$ cat src/rtl/fifo_router_pkg.sv
// Shared types and default widths for the fifo drain router.
package fifo_router_pkg;

  localparam int unsigned DEF_DATA_W    = 8;
  localparam int unsigned DEF_SRC_W     = 2;
  localparam int unsigned DEF_DST_W     = 2;
  localparam int unsigned DEF_NUM_PORTS = 4;
  localparam int unsigned DEF_CNT_W     = 8;

  typedef enum logic [1:0] {
    ST_IDLE  = 2'd0,
    ST_FETCH = 2'd1,
    ST_SEND  = 2'd2
  } state_e;

  typedef struct packed {
    logic [DEF_SRC_W-1:0]  src;
    logic [DEF_DST_W-1:0]  dst;
    logic [DEF_DATA_W-1:0] data;
  } entry_t;

endpackage

$ cat src/rtl/fifo_drain_router_sat_counter.sv
// Saturating up-counter with synchronous clear; clear beats increment.
module sat_counter #(
  parameter int unsigned W = 8
) (
  input  logic         clk,
  input  logic         rstn,
  input  logic         inc,
  input  logic         clr,
  output logic [W-1:0] cnt
);

  always_ff @(posedge clk or negedge rstn) begin
    if (!rstn) begin
      cnt <= '0;
    end else if (clr) begin
      cnt <= '0;
    end else if (inc && (cnt != {W{1'b1}})) begin
      cnt <= cnt + W'(1);
    end
  end

endmodule

$ cat src/rtl/fifo_drain_router.sv
// Drains the upstream fifo and steers each entry to the port named by its dst.
// Optional per-port forward counters and stats clear under `ROUTER_STATS_EN.
module fifo_drain_router #(
  parameter int unsigned DATA_W    = fifo_router_pkg::DEF_DATA_W,
  parameter int unsigned SRC_W     = fifo_router_pkg::DEF_SRC_W,
  parameter int unsigned DST_W     = fifo_router_pkg::DEF_DST_W,
  parameter int unsigned NUM_PORTS = fifo_router_pkg::DEF_NUM_PORTS,
  parameter int unsigned CNT_W     = fifo_router_pkg::DEF_CNT_W
) (
  input  logic                       clk,
  input  logic                       rstn,
  input  logic                       fifo_emptyp,
  output logic                       fifo_readp,
  input  logic [SRC_W-1:0]           fifo_src,
  input  logic [DST_W-1:0]           fifo_dst,
  input  logic [DATA_W-1:0]          fifo_data,
  output logic [NUM_PORTS-1:0]       out_valid,
  input  logic [NUM_PORTS-1:0]       out_ready,
  output logic [SRC_W-1:0]           out_src,
  output logic [DATA_W-1:0]          out_data,
  output logic [CNT_W-1:0]           drop_cnt,
  output logic                       busy
`ifdef ROUTER_STATS_EN
  ,
  input  logic                       stats_clr,
  output logic [NUM_PORTS*CNT_W-1:0] fwd_cnt
`endif
);

  import fifo_router_pkg::*;

  localparam logic [1:0] IDLE  = 2'(ST_IDLE);
  localparam logic [1:0] FETCH = 2'(ST_FETCH);
  localparam logic [1:0] SEND  = 2'(ST_SEND);

  logic [1:0]           state, state_nxt;
  logic [NUM_PORTS-1:0] valid_nxt;
  logic [SRC_W-1:0]     src_nxt;
  logic [DATA_W-1:0]    data_nxt;
  logic                 busy_nxt;
  logic                 drop_inc;
  logic                 hs;
  logic                 in_range;
  logic                 cnt_clr;

  assign hs       = |(out_valid & out_ready);
  assign in_range = 32'(fifo_dst) < NUM_PORTS;

  // State and registered outputs
  always_ff @(posedge clk or negedge rstn) begin
    if (!rstn) begin
      state     <= IDLE;
      out_valid <= '0;
      out_src   <= '0;
      out_data  <= '0;
      busy      <= 1'b0;
    end else begin
      state     <= state_nxt;
      out_valid <= valid_nxt;
      out_src   <= src_nxt;
      out_data  <= data_nxt;
      busy      <= busy_nxt;
    end
  end

  // Next state, pop strobe and next output values
  always_comb begin
    state_nxt  = state;
    fifo_readp = 1'b0;
    valid_nxt  = out_valid;
    src_nxt    = out_src;
    data_nxt   = out_data;
    drop_inc   = 1'b0;
    case (state)
      IDLE: begin
        if (!fifo_emptyp) begin
          fifo_readp = 1'b1;
          state_nxt  = FETCH;
        end
      end
      FETCH: begin
        src_nxt  = fifo_src;
        data_nxt = fifo_data;
        if (in_range) begin
          valid_nxt = NUM_PORTS'(1) << fifo_dst;
          state_nxt = SEND;
        end else begin
          drop_inc = 1'b1;
          if (!fifo_emptyp) begin
            fifo_readp = 1'b1;
          end else begin
            state_nxt = IDLE;
          end
        end
      end
      SEND: begin
        // Only the addressed port's ready matters: out_valid is one-hot
        if (hs) begin
          valid_nxt = '0;
          if (!fifo_emptyp) begin
            fifo_readp = 1'b1;
            state_nxt  = FETCH;
          end else begin
            state_nxt = IDLE;
          end
        end
      end
      default: begin
        state_nxt = IDLE;
        valid_nxt = '0;
      end
    endcase
    busy_nxt = (state_nxt != IDLE);
  end

`ifdef ROUTER_STATS_EN
  assign cnt_clr = stats_clr;

  for (genvar i = 0; i < int'(NUM_PORTS); i++) begin : g_fwd
    sat_counter #(.W(CNT_W)) u_fwd_cnt (
      .clk  (clk),
      .rstn (rstn),
      .inc  (out_valid[i] & out_ready[i]),
      .clr  (cnt_clr),
      .cnt  (fwd_cnt[i*CNT_W +: CNT_W])
    );
  end
`else
  assign cnt_clr = 1'b0;
`endif

  sat_counter #(.W(CNT_W)) u_drop_cnt (
    .clk  (clk),
    .rstn (rstn),
    .inc  (drop_inc),
    .clr  (cnt_clr),
    .cnt  (drop_cnt)
  );

endmodule
$ cat config.mk
export PLATFORM = ihp-sg13g2
export DESIGN_NAME = fifo_drain_router
export DESIGN_NICKNAME = d
export VERILOG_FILES = /design/src/rtl/fifo_router_pkg.sv /design/src/rtl/fifo_drain_router_sat_counter.sv /design/src/rtl/fifo_drain_router.sv
export SDC_FILE = /design/constraint.sdc
export NUM_CORES = 1
export LEC_CHECK = 0
export ABC_AREA = 1
export BUFFER_PORTS_ARGS = -buffer_cell sg13g2_buf_4
export CAP_MARGIN = 30
export CORE_AREA = 30 30 93 96
export DETAILED_ROUTE_END_ITERATION = 16
export DIE_AREA = 0 0 123 126
export PLACE_DENSITY_LB_ADDON = 0.12
export SETUP_SLACK_MARGIN = 0.05
export SLEW_MARGIN = 20
export SYNTH_ARGS = -nofsm -noshare
export SYNTH_HDL_FRONTEND = slang
export SYNTH_SLANG_ARGS = --single-unit
export TNS_END_PERCENT = 30
$ cat constraint.sdc
create_clock -name clk -period 0.9 [get_ports clk]
set_input_delay 0.225 -clock clk [delete_from_list [all_inputs] [get_ports clk]]
set_output_delay 0.225 -clock clk [all_outputs]
set_load 0.05 [all_outputs]
### Yosys cells after proc, flatten, opt, wreduce, memory -nomap -nowiden

Index checks and enable logic that the tools add are counted.

| storage, ports and cells | value |
|---|---|
| output and inout bits | 24 |
| bits in registers | 17 |
| word-level logic and storage cells | 24 |
| input port bits | 19 |

| cells by class | value |
|---|---|
| shift-type cells | 1 |
| multiplexer cells | 9 |
| bitwise gates (word level) | 2 |
| reductions and logical operators | 4 |
| equality and inequality tests | 3 |

Operators with widths:

| kind | count |
|---|---|
| case mux 4 bit (3 select lines) | 1 |
| case mux 2 bit (3 select lines) | 1 |
| AND 4 bit | 1 |
| 2-to-1 mux 2 bit | 2 |
| 2-to-1 mux 4 bit | 1 |
| OR reduction 4 bit | 1 |
| << shifter 1 x 2 -> 4 bit (first input constant) | 1 |
| 2-to-1 mux 1 bit | 3 |
| == test 2 x 1 -> 1 bit (second input constant) | 1 |
| == test 2 bit (second input constant) | 1 |
| zero test 2 bit | 1 |
| inequality test 2 bit (second input constant) | 1 |
| case mux 1 bit (2 select lines) | 1 |
| AND reduction 2 bit | 1 |
| nonzero test 2 bit | 1 |
| NOT 1 bit | 1 |

### Logic depth before layout (Yosys ltp)

Gate-level depths: netlist (run 1).

| logic depth | value |
|---|---|
| depth after elaboration | 5 |
| depth in mapped cells | 7 |
| mapped depth without buffers | 7 |

### Modules after synthesis

From an unflattened synthesis (run 1), not the netlist that was laid out.

| unflattened totals | value |
|---|---|
| cells, all modules | 121 |
| area, all modules | 2,133.7 um^2 |

Modules (own cells, without submodules):

| module | area an instance (um^2) | cells an instance | times used | sequential area each (um^2) |
|---|---|---|---|---|
| fifo_drain_router | 1,320.9 | 62 | 1 | 832.8 |
| sat_counter | 812.9 | 59 | 1 | 391.9 |

### Worst setup path before layout (run 1)

No wires, ideal clock.

| timing path | value |
|---|---|
| kind | flip-flop to output port |
| start | register out_valid[1] |
| end | output port fifo_readp |
| arrival time | 0.762 ns |
| slack | -0.087 ns |
| stages on the path, launching flop included | 6 |
| data required time | 0.675 ns |
| cell sequence | dfrbpq_1 nand2_1 nor2b_1 nand2_1 nand2_1 inv_1 |

| on the way | value |
|---|---|
| cells in the longest elaborated chain, start to end | 4 |

Ends and longest elaborated chain:

| item | line | source |
|---|---|---|
| start, declared | fifo_drain_router.sv:17 | `output logic [NUM_PORTS-1:0] out_valid,` |
| start signal, assigned | fifo_drain_router.sv:59 | `out_valid <= valid_nxt;` |
| AND 4 bit | fifo_drain_router.sv:46 | `assign hs = \|(out_valid & out_ready);` |
| OR reduction 4 bit | fifo_drain_router.sv:46 |  |
| 2-to-1 mux 1 bit | fifo_drain_router.sv:98 | `if (hs) begin` |
| case mux 1 bit (2 select lines) | fifo_drain_router.sv:74 | `case (state)` |
| end, declared | fifo_drain_router.sv:13 | `output logic fifo_readp,` |

Every way passes these cells.

### Worst setup path in the final report (run 1)

| timing path | value |
|---|---|
| start | register out_valid[2] |
| end | output port fifo_readp |

The elaborated chain is that of the path after synthesis.

==> impl_metrics.toml, run 1 <==
[route]
avgViaCountPerCell = 4.75
antenna_left = 0
drc_errors = 0
first_iter_violations = 27
wl_per_cell_um = 26.5
drt-pass1-iter-count = 4
drt-total-wl_mm = 3.55
routed-via-count = 637

[layout]
utilization = 0.532
final_cell_count_no_fill = 134
nNetsFinal = 152
fillers = 229
drive_gt1_frac = 0.448
synthToLayoutAreaGrowth_pct = 54.5
num_antenna_cells = 0

[logic_synthesis]
synth_area_mm2 = 0.00138
ys_seq_elements = 17
ys_warn_count = 1
synthCells = 73
synth_area_leaders = "dfrbpq_1, mux2_1, nand2_1"
synth.avg_cell_area_um2 = 18.9
seq_area_frac_synth = 0.603
synthTopCellsByCount = "dfrbpq_1, nand2_1, mux2_1, nand3_1, buf_1"
synth_most_common_cell = "dfrbpq_1"
synth_top_cell_area_share = 0.603
synth_top_area_cell = "dfrbpq_1"
ys_types = 12
synthFlopType = "dfrbpq_1"

[status]
outcome = "complete, but fails checks"
violations = "negative setup slack"

[die]
initial_core_util = 0.344
fp.dieArea_mm2 = 0.0155
ios = 43
core_area_mm2 = 0.00401
rows = 17
dieHeight_um = 126
die_w_um = 123
tap_cells = 0

[power]
p_leak_nw = 133
total_power_mw = 3.77
sw_frac_of_total = 0.351
pwr-share-seq = 0.443
p_sw_mw = 1.32
p_per_area_mw_per_mm2 = 1770
internal_power_mw = 2.45
p_clk_frac = 0.079
vdd_drop_max_mv = 12.0
p_comb_frac = 0.477

[sta]
slew_viol_final = 0
fmax_ghz = 1.02
setup_slack_ns = -0.0849
hold_ws_ns = 0.208
slew_headroom = 0.953
drv_fanout = 0
fin_skew_ns = 0.00626
period_needed_ns = 0.985
tightestPinTransition_ns = 0.118
period_share = 1.09
hold_viol_final = 0
rsz0062_at_grt = "yes"
setup_viol = 3

[placed_design]
gp_congestion = 0.530
port_buffers = 34
dp.cells = 113
dpl.hpwl_mm = 2.86

[clock_network]
numClockSinks = 17
clk_path_buf_depth = 2
cts_tree = "done"
postCtsHoldBufs = 0
htree_num_levels = 2
cts_buffers = 5
root_buffer = "buf_2"
clk_latency_ns = 0.19
path_clk_slew_ns = 0.06

[critical_path]
crit_required_ns = 0.67
cp_num_buf_inv = 2
path_delay_family = "simple AND/OR/NAND/NOR gates"
crit_fanout = 2
crit_chain = "nand2_2 > nand2_2 > nor2b_2 > nand2_2 > nand2_2 > inv_2 > buf_8"
crit_type = "reg2out"
cp_num_cells = 7
slowest_delay_ns = 0.20
crit_path_frequent_cell = "nand2_2"
critPathSlowestCell = "dfrbpq_2"
critical_path_arrival_ns = 0.76
start_kind = "register"
worstSetupEndpointType = "output pin"
rr_worst_depth = 10

[flow_run]
maxCapViolations = 0

[global_routing]
antenna_found_initial = 0
grt_pass1_vias = 712
gr-total-overflow = 0
grt_pass1_wl_mm = 5.16
grt_max_degree = 9
grt_usage = 0.0326

[worst_hold_path]
hp-class = "in2async"
[area by class of cell]
cell class                 instances  area [um2]  area share
multi-input combinational         39         445       0.208
tie                                8        58.1      0.0272
clock buffer                       5        45.4      0.0213
clock inverter                     3        16.3     0.00765
timing repair buffer              55         684       0.321
inverter                           7        45.4      0.0213
sequential                        17         840       0.394
[power by group through the flow]
stage	registers (mW)	logic (mW)	clock network [mW]
6_report	1.67	1.80	0.300
5_1_grt	1.70	1.92	0.337
4_1_cts	1.68	1.78	0.312
3_5_place_dp	1.70	1.60	0
3_3_place_gp	1.69	1.58	0
2_1_floorplan	2.20	0.485	0
[cell families after synthesis]
kind of cell	Yosys count	synth area share
multiplexers	10	0.131
buffers and inverters	16	0.0907
flip-flops	17	0.603
other	1	0.00526
AND/OR/NAND/NOR	29	0.170
[per-stage QoR]
stage                     setup WS, ns  instance area (um2)  TNS [ns]
after floorplan                 0.0534                 1440         0
after global placement         -0.0472                 1910   -0.0472
after detailed placement       -0.0545                 1910   -0.0545
after CTS                       -0.101                 2100    -0.202
after global routing            -0.153                 2130    -0.335
final                          -0.0849                 2130    -0.120
[repair_timing]
action | 4_1_cts | 5_1_grt
endpoints found under the setup margin | 4 | 8
resized for setup | 10 | 5
pin swaps | 2 | 1
setup buffers | 10 | 4
cloned | 0 | 0
[final timing paths]
check                                               from                       end  slack, ns
max in group asynchronous                           rstn   out_data[4]$_DFFE_PN0P_       0.50
worst max register to register  out_valid[2]$_DFFE_PN0P_            busy$_DFF_PN0_      -0.02
worst min register to register  out_valid[0]$_DFFE_PN0P_  out_valid[0]$_DFFE_PN0P_       0.32
worst min-delay path                                rstn   out_data[0]$_DFFE_PN0P_       0.21
worst max-delay path            out_valid[2]$_DFFE_PN0P_                fifo_readp      -0.08
min in group clk                             fifo_dst[0]  out_valid[3]$_DFFE_PN0P_       0.21
[registers in the layout (all words and copies together) (netlist names)]
register   flops
out_data       8
out_valid      4
out_src        2
state          2
busy           1
[layer usage]
layer	wire length (um)	GRT usage
Metal2	1810	0.0756
Metal3	1700	0.0565
Metal4	44	0.000598
Metal5	0	0
[cell usage in the layout (no fill, tap or decap), types with 4 or more instances in the layout]
master	synthesis	final
buf_4	0	31
tielo	1	8
buf_2	0	11
inv_1	6	8
nand2_1	16	9
dfrbpq_2	0	4
buf_1	8	15
nand2_2	0	7
dfrbpq_1	17	13
nand3_1	10	10
mux2_1	10	10
Note: power is estimated with default switching activity, not from simulation.
==> inputs of run 2 (changes only) <==
--- a/config.mk
+++ b/config.mk
@@ -8,9 +8,11 @@
 export ABC_AREA = 1
 export BUFFER_PORTS_ARGS = -buffer_cell sg13g2_buf_4
 export CAP_MARGIN = 30
-export CORE_AREA = 30 30 93 96
+export CELL_PAD_IN_SITES_DETAIL_PLACEMENT = 2
+export CELL_PAD_IN_SITES_GLOBAL_PLACEMENT = 2
+export CORE_MARGIN = 30
+export CORE_UTILIZATION = 28
 export DETAILED_ROUTE_END_ITERATION = 16
-export DIE_AREA = 0 0 123 126
 export PLACE_DENSITY_LB_ADDON = 0.12
 export SETUP_SLACK_MARGIN = 0.05
 export SLEW_MARGIN = 20
==> run 2 against run 1 <==
The run still ends with negative setup slack unresolved. Worst setup slack gained 0.0053 ns. Largest power group unchanged. Wire length grew 6.4%. Final cell count shrank 2.2%. Clock skew shrank 0.0055 ns. Non-clock buffer count shrank 3. Largest cell class unchanged. Via count shrank 3.1%. Critical endpoint unchanged. Clock-buffer cell count is the same.
==> impl_metrics.toml, run 2 (synthesized netlist as in run 1, its figures left out) <==
[die]
initial_core_util = 0.292
dieHeight_um = 130
die_w_um = 130
ios = 43
fp.dieArea_mm2 = 0.0170
core_area_mm2 = 0.00474
rows = 18
tap_cells = 0

[sta]
drv_fanout = 0
fin_skew_ns = 0.000802
tns_ns = -0.119
rsz0062_at_grt = "yes"
slew_headroom = 0.954
fmax_ghz = 1.02
hold_viol_final = 0
period_share = 1.09
tightestPinTransition_ns = 0.115
period_needed_ns = 0.980
slew_viol_final = 0
setup_viol = 2
setup_slack_ns = -0.0796

[route]
wl_metal3_mm = 1.62
drt-pass1-iter-count = 4
avgViaCountPerCell = 4.71
drt-total-wl_mm = 3.78
routed-via-count = 617
wl_metal4_um = 17
drc_errors = 0
wl_metal2_mm = 2.14
antenna_left = 0
wl_per_cell_um = 28.9
first_iter_violations = 16

[clock_network]
numClockSinks = 17
clk_path_buf_depth = 2
cts_tree = "done"
path_clk_slew_ns = 0.04
postCtsHoldBufs = 0
root_buffer = "buf_4"
htree_num_levels = 2
cts_buffers = 5
clk_latency_ns = 0.18

[power]
p_leak_nw = 174
p_clk_frac = 0.101
internal_power_mw = 2.53
pwr-share-seq = 0.439
sw_frac_of_total = 0.343
p_per_area_mw_per_mm2 = 1790
vdd_drop_max_mv = 17.4
p_comb_frac = 0.461
total_power_mw = 3.86
p_sw_mw = 1.32

[critical_path]
start_kind = "register"
worstSetupEndpointType = "output pin"
critical_path_arrival_ns = 0.75
crit_type = "reg2out"
crit_fanout = 2
crit_required_ns = 0.67

[global_routing]
grt_max_degree = 9
grt_pass1_vias = 749
antenna_found_initial = 0
grt_usage = 0.0330
grt_pass1_wl_mm = 5.77
gr-total-overflow = 0

[layout]
synthToLayoutAreaGrowth_pct = 55.7
layout_common_cells = "buf_4, dfrbpq_1, buf_1"
drive_gt1_frac = 0.496
stdcell_area_mm2 = 0.00215
largest_reg_flops = 8
nNetsFinal = 149
top_register = "out_data"
num_antenna_cells = 0
layout_commonest_cell = "buf_4"
top_regs = "out_data: 8 flops, out_valid: 4 flops"

[worst_hold_path]
hp-class = "in2async"

[placed_design]
dpl.hpwl_mm = 3.07
gp_congestion = 0.519
port_buffers = 34
dp_worst_setup_slack_ns = -0.0791
place_area_mm2 = 0.00192

[status]
outcome = "complete, but fails checks"
violations = "negative setup slack"

[flow_run]
maxCapViolations = 0
-- run 2: path summary, 6_finish.rpt --
check                                    startpoint                  endpoint  slack, ns  cells after the start
max in group asynchronous                      rstn  out_valid[0]$_DFFE_PN0P_       0.50                      2
setup / recovery           out_valid[2]$_DFFE_PN0P_                fifo_readp      -0.08                      7
setup reg to reg           out_valid[2]$_DFFE_PN0P_            busy$_DFF_PN0_      -0.04                     11
hold reg to reg            out_valid[0]$_DFFE_PN0P_  out_valid[0]$_DFFE_PN0P_       0.31                      2
min in group clk                        fifo_dst[0]  out_valid[3]$_DFFE_PN0P_       0.22                      3
hold / removal                                 rstn   out_data[1]$_DFFE_PN0P_       0.21                      1
-- run 2: per-stage QoR --
step	utilization	hold slack, ns	std cells
after floorplan	-	0.322	80
after detailed placement	0.406	0.301	114
after global placement	0.406	0.298	114
after global routing	0.454	0.203	131
final	0.454	0.215	131
after CTS	0.449	0.210	134
-- run 2: layout make-up --
type,instances,area (um2)
tie cells,8,58.1
fillers,310,2590
clock inverters,3,16.3
clock buffers,5,72.6
repair buffers,52,664
flip-flops and latches,17,842
inverters,7,49.0
multi-input cells,39,448
-- run 2: timing repair --
action                     CTS  global route
setup endpoints to repair    1            18
pin swaps                    2             4
setup buffers               12             2
resized for setup            7            12
cloned                       0             0
-- run 2: power groups by stage --
stage	Combinational (mW)	Clock, mW	Sequential (mW)
final	1.78	0.388	1.69
after global routing	1.91	0.435	1.73
after CTS	1.75	0.401	1.70
after detailed placement	1.61	0	1.71
after global placement	1.59	0	1.70
after floorplan	0.485	0	2.20
-- run 2: critical path: stages (launching register included) --
cell and delay (ns):
dfrbpq_2 0.19, nand2_2 0.04, nand2_2 0.05, nor2b_2 0.07, nand2_2 0.06, nand2_2 0.04, inv_2 0.04, buf_8 0.09
-- run 2: routing by layer --
metal   track usage  vias to the layer above  share of wire
Metal5            0                        -              0
Metal2       0.0869                      265           0.57
Metal4            0                        0         0.0045
Metal3       0.0493                        5           0.43
Metal1            -                      347              -
